**config.mk**
```make
export PLATFORM = ihp-sg13g2
export DESIGN_NAME = rx_frame_parser
export DESIGN_NICKNAME = d
export VERILOG_FILES = /design/src/rtl/rx_frame_parser_pkg.sv /design/src/rtl/rx_frame_parser_rx_hs.sv /design/src/rtl/rx_frame_parser.sv
export SDC_FILE = /design/constraint.sdc
export NUM_CORES = 1
export LEC_CHECK = 0
export CAP_MARGIN = 20
export CORE_MARGIN = 22
export CORE_UTILIZATION = 39
export DETAILED_ROUTE_END_ITERATION = 6
export DONT_BUFFER_PORTS = 1
export HOLD_SLACK_MARGIN = 0.03
export PLACE_DENSITY_LB_ADDON = 0.05
export REMOVE_ABC_BUFFERS = 1
export SYNTH_ARGS = -nofsm -noshare
export SYNTH_HDL_FRONTEND = slang
export SYNTH_SLANG_ARGS = --single-unit
```
**constraint.sdc**
```tcl
create_clock -name Clk_100M -period 2.35 [get_ports Clk_100M]
set_input_delay 0.47 -clock Clk_100M [delete_from_list [all_inputs] [get_ports Clk_100M]]
set_output_delay 0.47 -clock Clk_100M [all_outputs]
set_load 0.005 [all_outputs]
```
**src/rtl/rx_frame_parser_pkg.sv**
```systemverilog
`default_nettype none
// +----------------------------------------------------------------------+
// | rx_frame_parser_pkg : shared defaults and FSM encoding for the parser |
// | Rev 1.0                                                              |
// +----------------------------------------------------------------------+
package rx_frame_parser_pkg;

  localparam int c_max_data_def = 100;
  localparam int c_max_keys_def = 3;

  typedef enum logic [2:0] {
    IDLE  = 3'd0,
    DATA  = 3'd1,
    KLEN  = 3'd2,
    KEYS  = 3'd3,
    ISSUE = 3'd4,
    HOLD  = 3'd5,
    DONE  = 3'd6
  } state_t;

endpackage
`default_nettype wire

```
**src/rtl/rx_frame_parser_rx_hs.sv**
```systemverilog
`default_nettype none
// +----------------------------------------------------------------------+
// | rx_frame_parser_rx_hs : four-phase receive handshake, one byte/phase |
// | Rev 1.0                                                              |
// +----------------------------------------------------------------------+
module rx_frame_parser_rx_hs (
  input  logic clk_i,
  input  logic rst_ni,
  input  logic rx_ready_i,
  input  logic en_i,
  output logic rx_ack_o,
  output logic accept_o
);

  logic ack_q;
  logic ack_d;

  assign accept_o = rx_ready_i && !ack_q && en_i;
  assign rx_ack_o = ack_q;

  // A started handshake always completes, even if the parser has moved on
  always_comb begin
    ack_d = ack_q;
    if (accept_o) begin
      ack_d = 1'b1;
    end else if (!rx_ready_i) begin
      ack_d = 1'b0;
    end
  end

  always_ff @(posedge clk_i or negedge rst_ni) begin
    if (!rst_ni) begin
      ack_q <= 1'b0;
    end else begin
      ack_q <= ack_d;
    end
  end

endmodule
`default_nettype wire

```
**src/rtl/rx_frame_parser.sv**
```systemverilog
`default_nettype none
// +----------------------------------------------------------------------+
// | rx_frame_parser : parses N/data/K/key frames, issues data-key pairs  |
// | Rev 1.0                                                              |
// +----------------------------------------------------------------------+
module rx_frame_parser
  import rx_frame_parser_pkg::*;
#(
  parameter int MAX_DATA = c_max_data_def,
  parameter int MAX_KEYS = c_max_keys_def
) (
  input  logic       Clk_100M,
  input  logic       Reset,
  input  logic [7:0] Rx_Data,
  input  logic       Rx_Ready,
  output logic       Rx_Ack,
  output logic [7:0] Byte_Data,
  output logic [7:0] Byte_Key,
  output logic [7:0] Byte_Index,
  output logic       Byte_Valid,
  input  logic       Byte_Ack,
  output logic [7:0] Data_Len,
  output logic [7:0] Key_Len,
  output logic       Frame_Done,
  output logic       Frame_Error
);

  localparam int         c_daw        = (MAX_DATA > 1) ? $clog2(MAX_DATA) : 1;
  localparam int         c_kaw        = (MAX_KEYS > 1) ? $clog2(MAX_KEYS) : 1;
  localparam logic [7:0] c_max_data_b = 8'(MAX_DATA);
  localparam logic [7:0] c_max_keys_b = 8'(MAX_KEYS);

  state_t     state_q, state_d;
  logic [7:0] cnt_q, cnt_d;
  logic [7:0] idx_q, idx_d;
  logic [7:0] kidx_q, kidx_d;
  logic [7:0] dlen_q, dlen_d;
  logic [7:0] klen_q, klen_d;
  logic [7:0] bdata_q, bdata_d;
  logic [7:0] bkey_q, bkey_d;
  logic       err_q, err_d;
  logic       ack_low_q, ack_low_d;
  logic       data_we, key_we;
  logic       rx_en, rx_acc;
  logic [7:0] idx_nxt, kidx_nxt;

  logic [7:0] data_mem [MAX_DATA];
  logic [7:0] key_mem  [MAX_KEYS];

  assign rx_en = (state_q == IDLE) || (state_q == DATA) ||
                 (state_q == KLEN) || (state_q == KEYS);

  rx_frame_parser_rx_hs u_rx_hs (
    .clk_i      (Clk_100M),
    .rst_ni     (Reset),
    .rx_ready_i (Rx_Ready),
    .en_i       (rx_en),
    .rx_ack_o   (Rx_Ack),
    .accept_o   (rx_acc)
  );

  assign idx_nxt  = idx_q + 8'd1;
  assign kidx_nxt = (kidx_q + 8'd1 == klen_q) ? 8'd0 : kidx_q + 8'd1;

  always_comb begin
    state_d   = state_q;
    cnt_d     = cnt_q;
    idx_d     = idx_q;
    kidx_d    = kidx_q;
    dlen_d    = dlen_q;
    klen_d    = klen_q;
    bdata_d   = bdata_q;
    bkey_d    = bkey_q;
    err_d     = err_q;
    ack_low_d = ack_low_q;
    data_we   = 1'b0;
    key_we    = 1'b0;
    unique case (state_q)
      IDLE: begin
        if (rx_acc) begin
          if ((Rx_Data != 8'd0) && (Rx_Data <= c_max_data_b)) begin
            dlen_d  = Rx_Data;
            err_d   = 1'b0;
            cnt_d   = 8'd0;
            state_d = DATA;
          end else begin
            err_d = 1'b1;
          end
        end
      end
      DATA: begin
        if (rx_acc) begin
          data_we = 1'b1;
          if ({1'b0, cnt_q} + 9'd1 == {1'b0, dlen_q}) begin
            cnt_d   = 8'd0;
            state_d = KLEN;
          end else begin
            cnt_d = cnt_q + 8'd1;
          end
        end
      end
      KLEN: begin
        if (rx_acc) begin
          if ((Rx_Data != 8'd0) && (Rx_Data <= c_max_keys_b)) begin
            klen_d  = Rx_Data;
            cnt_d   = 8'd0;
            state_d = KEYS;
          end else begin
            err_d   = 1'b1;
            state_d = IDLE;
          end
        end
      end
      KEYS: begin
        if (rx_acc) begin
          key_we = 1'b1;
          if ({1'b0, cnt_q} + 9'd1 == {1'b0, klen_q}) begin
            // With a single key, key 0 is the byte being written right now
            cnt_d     = 8'd0;
            idx_d     = 8'd0;
            kidx_d    = 8'd0;
            bdata_d   = data_mem[0];
            bkey_d    = (cnt_q == 8'd0) ? Rx_Data : key_mem[0];
            ack_low_d = !Byte_Ack;
            state_d   = ISSUE;
          end else begin
            cnt_d = cnt_q + 8'd1;
          end
        end
      end
      ISSUE: begin
        // An acknowledge already high on entry must drop before it counts
        if (Byte_Ack && ack_low_q) begin
          state_d = HOLD;
        end else if (!Byte_Ack) begin
          ack_low_d = 1'b1;
        end
      end
      HOLD: begin
        if (!Byte_Ack) begin
          if ({1'b0, idx_q} + 9'd1 < {1'b0, dlen_q}) begin
            idx_d     = idx_nxt;
            kidx_d    = kidx_nxt;
            bdata_d   = data_mem[idx_nxt[c_daw-1:0]];
            bkey_d    = key_mem[kidx_nxt[c_kaw-1:0]];
            ack_low_d = 1'b1;
            state_d   = ISSUE;
          end else begin
            state_d = DONE;
          end
        end
      end
      DONE:    state_d = IDLE;
      default: state_d = IDLE;
    endcase
  end

  always_ff @(posedge Clk_100M or negedge Reset) begin
    if (!Reset) begin
      state_q   <= IDLE;
      cnt_q     <= 8'd0;
      idx_q     <= 8'd0;
      kidx_q    <= 8'd0;
      dlen_q    <= 8'd0;
      klen_q    <= 8'd0;
      bdata_q   <= 8'd0;
      bkey_q    <= 8'd0;
      err_q     <= 1'b0;
      ack_low_q <= 1'b0;
    end else begin
      state_q   <= state_d;
      cnt_q     <= cnt_d;
      idx_q     <= idx_d;
      kidx_q    <= kidx_d;
      dlen_q    <= dlen_d;
      klen_q    <= klen_d;
      bdata_q   <= bdata_d;
      bkey_q    <= bkey_d;
      err_q     <= err_d;
      ack_low_q <= ack_low_d;
    end
  end

  always_ff @(posedge Clk_100M) begin
    if (data_we) begin
      data_mem[cnt_q[c_daw-1:0]] <= Rx_Data;
    end
    if (key_we) begin
      key_mem[cnt_q[c_kaw-1:0]] <= Rx_Data;
    end
  end

  assign Byte_Valid  = (state_q == ISSUE);
  assign Frame_Done  = (state_q == DONE);
  assign Byte_Data   = bdata_q;
  assign Byte_Key    = bkey_q;
  assign Byte_Index  = idx_q;
  assign Data_Len    = dlen_q;
  assign Key_Len     = klen_q;
  assign Frame_Error = err_q;

endmodule
`default_nettype wire
```
==> flow_metrics.tcl, run 1 <==
set metrics [dict create \
    vias 26758 \
    die_y_um 493.3 \
    start_kind "flip-flop" \
    place_congestion 0.4841 \
    firstDrtPassIters 5 \
    outcome "finished, violations left" \
    insertion_delay_ns 0.37 \
    dp_hpwl_um 125700 \
    tap_cells 0 \
    gr-total-overflow 0 \
    syn_area_um2 78730 \
    crit_arrival_ns 2.47 \
    final_cell_area_um2 89860 \
    start_util_pct 39.33 \
    slew_violations 0 \
    syn2layout_area_growth_pct 14.13 \
    antenna_found_initial 2 \
    antenna_cells 0 \
    cts_sinks 886 \
    die-area_um2 243300 \
    cts_buffers 128 \
    maxCapViolations 0 \
    portBuffers 0 \
    final_common_cell "dfrbpq_1" \
    yosysUniqueCellTypes 38 \
    cp_top_family "compound AO/OA/AOI/OAI gates" \
    crit_slowest_cell "o21ai_1" \
    synth_compound_area_share_pct 3.278 \
    yosysWarnings 1 \
    fanout_violations 1 \
    yosys.area_share.simple_pct 5.967 \
    route.metal3.wl_um 82010 \
    slew_headroom_pct 76.29 \
    metal4_length_um 3557 \
    routed_wl_um 177800 \
    drt-initial-drc-count 1222 \
    wl_per_cell_um 43.12 \
    power.leakage_nw 7457 \
    cts_max_path_buffers 3 \
    postRouteAntennaNets 0 \
    die_x_um 493.3 \
    required_ns 2.59 \
    h-tree-depth 4 \
    synthMuxAreaShare_pct 29.96 \
    cpPeakStageDelay_ns 0.34 \
    syn_area_per_cell_um2 24.43 \
    synth_top_cell_area_share_pct 55.13 \
    grt_start_max_net_pins 110 \
    synth_ff_type "dfrbpq_1" \
    synth_top_area_cell "dfrbpq_1" \
    ys_top_cells_by_area "dfrbpq_1, mux2_1, mux4_1, buf_2, nand2_1" \
    critPathCaptureType "flip-flop" \
    power_density_nw_per_um2 432.5 \
    num-nets-final 4135 \
    synthCells 3223 \
    boundaryPins 56 \
    cp_max_fo 8 \
    ir_worst_vdd_v 0.01774 \
    critical_path_buf_inv_count 4 \
    grt_pass1_wl_um 252500 \
    post-route-min-period_ns 2.235 \
    hold_violations 0 \
    wirelength_metal2_um 91430 \
    synth_comb_area_leader "multiplexers" \
    grt_pass1_vias 28900 \
    drcViolationCount 0 \
    max_freq_ghz 0.4474 \
    worst_pin_slew_ns 0.5944 \
    cts-root-buf "buf_16" \
    setup_viol 0 \
    violations "fanout limit" \
    cp_cell_sequence "buf_2 -> nand3_1 -> o21ai_1 -> nand2_1 -> buf_2 -> buf_1 -> buf_1 -> a21oi_1 -> nand3_1 -> a21oi_1 -> o21ai_1 -> a22oi_1" \
    critPathKind "flip-flop to flip-flop" \
    rows 118 \
    synth-xor-area-share_pct 0.4241 \
    core_um2 200200 \
    postPlaceCellArea_um2 83970 \
    cts_tree "built" \
    viasPerCell 6.490 \
    clock_skew_ns 0.01533 \
    hold_path_class "primary input to flip-flop" \
    clk_pin_slew_ns 0.03 \
    rsz0062_at_grt "false" \
    hold_ws_ns 0.1776 \
    period_share_pct 95.12 \
    final_cell_mix "dfrbpq_1, mux2_1, tiehi" \
    synth_seq_area_share_pct 55.13 \
    layout-drive-gt1-share_pct 7.325 \
    track_usage_pct 9.317 \
    synth_seq_cells 886 \
]
==> state kept, by name, indices dropped and copies added (netlist names) <==
signal            count
ack_low_q             1
Byte_Key              8
Byte_Index            8
cnt_q                 8
Byte_Data             8
key_mem              24
u_rx_hs.rx_ack_o      1
Frame_Error           1
Key_Len               8
kidx_q                8
Data_Len              8
state_q               3
data_mem            800
==> cell families (layout without fill, tap and decap cells) <==
family,Yosys count,after routing
AO/OA/AOI/OAI,249,249
XOR/XNOR,23,23
buffers and inverters,452,529
flip-flops,886,886
multiplexers,1079,1079
other,1,824
AND/OR/NAND/NOR,533,533
==> per-layer routing <==
layer / up-vias / track usage [%] / share of wire [%]
Metal5: - / 0.07615 / 0.46
Metal2: 12714 / 21.80 / 51
Metal3: 504 / 15.81 / 46
Metal4: 50 / 0.1090 / 2.0
Metal1: 13490 / - / -
==> worst register-to-register path: stages, from the launching register on <==
cell and delay [ns]:
dfrbpq_1 0.28, buf_2 0.17, nand3_1 0.20, o21ai_1 0.34, nand2_1 0.16, buf_2 0.14, buf_1 0.16, buf_1 0.16
a21oi_1 0.09, nand3_1 0.10, a21oi_1 0.11, o21ai_1 0.08, a22oi_1 0.10
==> stage by stage <==
stage	power [mW]	instances	utilization [%]	setup slack, ns	setup TNS (ns)
3_5_place_dp	26.56	3991	41.95	0.08886	0
3_3_place_gp	26.51	3991	41.95	0.09054	0
4_1_cts	39.01	4121	44.87	0.08087	0
6_report	38.86	4123	44.89	0.1147	0
5_1_grt	39.93	4123	44.89	0.01687	0
2_1_floorplan	26.30	3636	-	-5.973	-191.39
==> Yosys cell counts, drive strengths merged (12+ instances only) <==
master and instances:
nand2 179, nand4 23, mux4 201, nor2b 36, nor2 72, buf 410, dfrbpq 886, mux2 878
a221oi 33, a21o 20, nand3 54, nand2b 25, o21ai 111, and4 12, nor3 45, a21oi 46
xnor2 19, nor4 16, a22oi 39, and2 32, inv 42
==> report_power, final <==
part           total, mW  switching (mW)  internal (mW)
registers           22.3           0.545           21.8
logic               4.05            1.94           2.11
clock network       12.5            4.49           7.96
==> cell type report <==
type	instances	area [um2]
clock buffers	129	5851
clock inverters	1	7.258
fillers	11186	110300
inverters	42	232.2
multi-input cells	1884	31200
flip-flops and latches	886	43400
tie cells	824	5980
repair buffers	357	3179
==> final timing paths <==
| kind | slack, ns | cells past startpoint | to | startpoint |
|---|---|---|---|---|
| worst max-delay path | 0.11 | 12 | Byte_Data[4] | Byte_Index[0] |
| worst min register to register | 0.29 | 2 | ack_low_q | ack_low_q |
| worst max register to register | 0.11 | 12 | Byte_Data[4] | Byte_Index[0] |
| worst min-delay path | 0.18 | 1 | ack_low_q | Byte_Ack |
| max in group asynchronous | 2.09 | 0 | Byte_Data[1] | Reset |
| min in group asynchronous | 0.21 | 0 | Data_Len[1] | Reset |
==> timing repair <==
action,4_1_cts,5_1_grt
hold buffers,0,0
resized for setup,0,4
setup buffers,0,2
endpoints found under the setup margin,0,6
Note: power is estimated with default switching activity, not from simulation.
==> run 2, diff against run 1 <==
Settings changed: ABC_AREA from default to 1.
==> flow_metrics.tcl, run 2 <==
set metrics [dict create \
    outcome "finished, violations left" \
    violations "fanout limit" \
    synth_common_cells "nand2_1, dfrbpq_1, o21ai_1" \
    period_share_pct 94.87 \
    boundaryPins 56 \
    portBuffers 0 \
    fillerInstances 11600 \
    hold_path_class "primary input to flip-flop" \
    start_util_pct 39.35 \
    final_cell_mix "nand2_1, dfrbpq_1, o21ai_1" \
    h-tree-depth 4 \
    vias 34768 \
    cts_tree "built" \
    die-area_um2 236400 \
    power.leakage_nw 6928 \
    viasPerCell 5.956 \
    ir_worst_vdd_v 0.02820 \
    dp_hpwl_um 145600 \
    cp_max_fo 8 \
    grt_pass1_wl_um 273600 \
    largest_register_ffs 800 \
    die_x_um 486.3 \
    crit_start "Byte_Index[0]" \
    synth_top_area_cell "dfrbpq_1" \
    yosysUniqueCellTypes 32 \
    fin_util_pct 46.09 \
    tap_cells 0 \
    r2r-start "Byte_Index[0]" \
    reg2reg_to "Byte_Data[1]" \
    maxCapViolations 0 \
    place_ws_ns 0.08581 \
    num-nets-final 5849 \
    antenna_found_initial 0 \
    final_common_cell "nand2_1" \
    critPathCapture "Byte_Data[1]" \
    slew_headroom_pct 77.66 \
    max_freq_ghz 0.4486 \
    synth_ff_type "dfrbpq_1" \
    layout-drive-gt1-share_pct 6.544 \
    tns_ns 0 \
    synth_top_cell_area_share_pct 56.91 \
    power_density_nw_per_um2 435.2 \
    rr_worst_depth 16 \
    cts_buffers 128 \
    gr-total-overflow 0 \
    clk_pin_slew_ns 0.03 \
    clock_skew_ns 0.01632 \
    die_y_um 486.3 \
    drcViolationCount 0 \
    routed_wl_um 190000 \
    firstDrtPassIters 5 \
    ys_top_cells_by_area "dfrbpq_1, nand2_1, o21ai_1, nand3_1, a22oi_1" \
    track_usage_pct 10.23 \
    cts-root-buf "buf_16" \
    cts_hold_buffers 0 \
    critPathKind "flip-flop to flip-flop" \
    total_power_mw 38.89 \
    yosysWarnings 1 \
    core_um2 193800 \
    slew_violations 0 \
    start_kind "flip-flop" \
    syn_area_per_cell_um2 16.26 \
    required_ns 2.61 \
    drt-initial-drc-count 1625 \
    hold_start "Rx_Data[1]" \
    route.metal3.wl_um 90880 \
    hold_violations 0 \
    rows 116 \
    grt_pass1_vias 35248 \
    place_congestion 0.4659 \
    synth_seq_area_share_pct 56.91 \
    critPathCaptureType "flip-flop" \
    setup_viol 0 \
    worst_pin_slew_ns 0.5600 \
    insertion_delay_ns 0.38 \
    wl_per_cell_um 32.55 \
    cts_sinks 886 \
    grt_start_max_net_pins 63 \
    worst-r2r-setup-slack_ns 0.12 \
    postLayoutSetupSlackWorst_ns 0.1206 \
    crit_arrival_ns 2.49 \
    syn_area_um2 76280 \
    synth_seq_cells 886 \
    fanout_violations 1 \
    synthMostInstantiatedCell "nand2_1" \
    synthCells 4691 \
    wirelength_metal2_um 95120 \
    hold_ws_ns 0.1916 \
    postRouteAntennaNets 0 \
    metal4_length_um 4006 \
    syn2layout_area_growth_pct 17.14 \
    post-route-min-period_ns 2.229 \
    cts_max_path_buffers 3 \
    antenna_cells 0 \
]
-- run 2: cell types whose count changed after synthesis, sizes merged, moves of 32 or more --
cell    change
nor2       +58
nand2    +1173
o21ai     +754
buf        +91
a22oi     +163
mux4      -201
nand3     +192
nor2b      +78
a21oi      +77
nand4      +99
mux2      -878
a221oi     -32
-- run 2: final cells by class --
type / count / area [um2] / area share [%]
Clock buffer: 129 / 5851 / 6.549
Clock inverter: 1 / 7.258 / 0.008122
Timing Repair Buffer: 694 / 6105 / 6.833
Sequential cell: 886 / 43400 / 48.58
Inverter: 72 / 428.2 / 0.4792
Tie cell: 824 / 5980 / 6.693
Multi-Input combinational cell: 3231 / 27580 / 30.86
-- run 2: worst min path at each step --
stage,slack [ns],end,cells past startpoint
after floorplan,0.27,ack_low_q,2
after global placement,0.27,data_mem[38][4],2
after detailed placement,0.28,data_mem[71][0],2
after CTS,0.08,Data_Len[6],2
after global routing,0.07,Data_Len[1],2
final,0.19,Key_Len[1],2
-- run 2: worst max-delay path: stages (launching register included) --
cell	delay, ns
dfrbpq_1	0.17
buf_2	0.14
inv_1	0.10
nor2_1	0.10
buf_16	0.11
buf_8	0.09
buf_2	0.16
buf_2	0.14
nand2_1	0.04
nand4_1	0.15
nand3_1	0.10
nand3_1	0.24
a21o_1	0.21
a21oi_1	0.16
nand2_1	0.08
nand2_1	0.04
nand2_1	0.04
-- run 2: cells by family (layout without fill, tap and decap cells) --
kind of cell / count (synthesis) / count (layout) / synth area share [%]
simple gates: 2008 / 2008 / 20.89
compound gates: 1198 / 1198 / 14.77
flops: 886 / 886 / 56.91
buf+inv: 573 / 896 / 6.949
xor+xnor: 25 / 25 / 0.4758
other cells: 1 / 824 / 0.009515
-- run 2: power by group --
part / internal (mW) / switching, mW
Combinational: 1.39 / 3.07
Clock: 7.97 / 4.58
Sequential: 21.4 / 0.506
-- run 2: stage by stage --
| step | instance area (um2) | std cells |
|---|---|---|
| final | 89350 | 5837 |
| after detailed placement | 83470 | 5706 |
| after floorplan | 77380 | 5013 |
| after CTS | 89330 | 5836 |
| after global routing | 89350 | 5837 |
| after global placement | 83470 | 5706 |
-- run 2: timing repair --
action	CTS	global route
endpoints found under the hold margin	0	0
setup buffers	0	1
endpoints found under the setup margin	0	11
gates resized for setup	0	4
-- run 2: layer usage --
| metal | up-vias | GRT usage (%) | share of wire, % |
|---|---|---|---|
| Metal2 | 16316 | 23.45 | 50 |
| Metal1 | 17954 | - | - |
| Metal4 | 2 | 0.09311 | 2.1 |
| Metal5 | - | 0 | 0.0011 |
| Metal3 | 496 | 17.86 | 48 |
==> run 3, diff against run 2 <==
Settings changed: GPL_TIMING_DRIVEN from default to 0.
==> flow_metrics.tcl, run 3 (synthesis results as in run 2) <==
set metrics [dict create \
    die_y_um 486.3 \
    gr-total-overflow 0 \
    whs_path_depth 2 \
    grt_pass1_vias 35433 \
    largest_register_ffs 800 \
    min_to "Data_Len[6]" \
    cts_max_path_buffers 3 \
    worst_pin_slew_ns 0.6899 \
    start_kind "flip-flop" \
    viasPerCell 6.136 \
    cts_sinks 886 \
    violations "fanout limit, setup timing" \
    clock_skew_ns 0.007359 \
    hold_violations 0 \
    power_density_nw_per_um2 436.2 \
    rr_worst_depth 21 \
    r2r-start "Byte_Index[0]" \
    combPwrFrac_pct 12.5 \
    maxCapViolations 0 \
    firstDrtPassIters 5 \
    vias 35640 \
    place_congestion 0.4550 \
    tap_cells 0 \
    rows 116 \
    grt_pass1_wl_um 293700 \
    crit_arrival_ns 2.85 \
    pwr-share-clk_pct 32.0 \
    slew_violations 0 \
    start_util_pct 39.35 \
    hold_path_class "primary input to flip-flop" \
    swShare_pct 21.72 \
    h-tree-depth 4 \
    wl_per_cell_um 36.04 \
    syn2layout_area_growth_pct 18.06 \
    die-area_um2 236400 \
    slew_headroom_pct 72.48 \
    insertion_delay_ns 0.37 \
    dp_hpwl_um 157600 \
    cts_hold_buffers 0 \
    portBuffers 0 \
    routed_wl_um 209300 \
    cts_buffers 128 \
    final_cell_area_um2 90060 \
    postRouteAntennaNets 0 \
    num-nets-final 5820 \
    power.leakage_nw 6910 \
    core_um2 193800 \
    antenna_cells 0 \
    layout-drive-gt1-share_pct 6.870 \
    die_x_um 486.3 \
    postPlaceCellArea_um2 81810 \
    max_freq_ghz 0.3840 \
    final_common_cell "nand2_1" \
    seq_power_share_pct 55.6 \
    fanout_violations 1 \
    p_int_mw 30.74 \
    clk_pin_slew_ns 0.03 \
    critPathKind "flip-flop to flip-flop" \
    hold_ws_ns 0.2019 \
    track_usage_pct 11.23 \
    critPathCaptureType "flip-flop" \
    postLayoutSetupSlackWorst_ns -0.2539 \
    cts_tree "built" \
    reg2reg_to "Byte_Data[2]" \
    final_cell_mix "nand2_1, dfrbpq_1, o21ai_1" \
    place_ws_ns -2.886 \
    p_switching_mw 8.533 \
    post-route-min-period_ns 2.604 \
    outcome "finished, violations left" \
    setup_viol 32 \
    grt_start_max_net_pins 63 \
    drcViolationCount 0 \
    required_ns 2.60 \
    ir_worst_vdd_v 0.04108 \
    drt-initial-drc-count 1823 \
    period_share_pct 110.8 \
    cts-root-buf "buf_16" \
    rsz0062_at_grt "true" \
    hold_start "Rx_Data[6]" \
    antenna_found_initial 2 \
    worst-r2r-setup-slack_ns -0.25 \
    cp_max_fo 8 \
    boundaryPins 56 \
]
==> run 3: what timing repair did <==
item | 4_1_cts | 5_1_grt
pin swaps | 61 | 14
setup buffers | 44 | 17
endpoints found under the setup margin | 300 | 169
gates resized for setup | 326 | 44
==> run 3: how the worst max path moves through the flow <==
stage	slack, ns	from	end	depth (start not counted)
2_1_floorplan	-3.12	Byte_Index[0]	Byte_Data[5]	12
3_3_place_gp	-12.66	Byte_Index[0]	Byte_Data[0]	13
3_5_place_dp	-2.89	Byte_Index[0]	kidx_q[7]	24
4_1_cts	-0.25	Byte_Index[0]	Byte_Index[1]	26
5_1_grt	-0.37	Byte_Index[0]	Byte_Data[1]	26
6_report	-0.25	Byte_Index[0]	Byte_Data[2]	21
==> run 3: final cells by class <==
cell class / count / area [um2]
fill: 11559 / 103800
sequential: 886 / 43410
multi-input combinational: 3231 / 27830
timing repair buffer: 665 / 6512
tie: 824 / 5980
clock buffer: 129 / 5851
inverter: 72 / 464.5
clock inverter: 1 / 7.258
==> run 3: power by group through the flow <==
| stage | Clock [mW] | Combinational [mW] | Sequential (mW) |
|---|---|---|---|
| 4_1_cts | 12.6 | 4.78 | 21.8 |
| 3_5_place_dp | 0 | 4.32 | 22.0 |
| 6_report | 12.6 | 4.90 | 21.8 |
| 5_1_grt | 13.2 | 5.37 | 21.9 |
| 2_1_floorplan | 0 | 1.93 | 21.8 |
| 3_3_place_gp | 0 | 2.91 | 22.0 |
==> run 3: critical path: stages, from the launching register on <==
cell and delay [ns]:
dfrbpq_2 0.27, nand2_2 0.09, buf_8 0.09, buf_16 0.07, buf_8 0.07, nor3_2 0.19, buf_1 0.13, xnor2_1 0.15
buf_8 0.13, buf_16 0.07, buf_16 0.07, buf_8 0.06, buf_8 0.07, buf_1 0.07, buf_4 0.11, a21oi_1 0.17
o21ai_1 0.14, nand3_1 0.16, nand2_1 0.11, nand3_1 0.11, nand2_2 0.08, nand2_1 0.05
==> run 3: stage by stage <==
step	power, mW	instances	utilization (%)	TNS, ns
4_1_cts	39.26	5793	46.26	-5.635
3_3_place_gp	24.93	5013	39.92	-1268.33
6_report	39.28	5808	46.46	-5.546
3_5_place_dp	26.32	5624	42.21	-235.01
5_1_grt	40.43	5808	46.46	-10.53
2_1_floorplan	23.71	5013	-	-82.13
==> run 3: per-layer routing <==
| layer | GRT usage [%] | share of wire, % | wire length (um) | vias up |
|---|---|---|---|---|
| Metal2 | 25.89 | 49 | 103100 | 17008 |
| Metal1 | - | - | - | 17896 |
| Metal4 | 0.2565 | 3.3 | 6812 | 12 |
| Metal3 | 19.36 | 47 | 99150 | 724 |
| Metal5 | 0 | 0.10 | 216 | - |
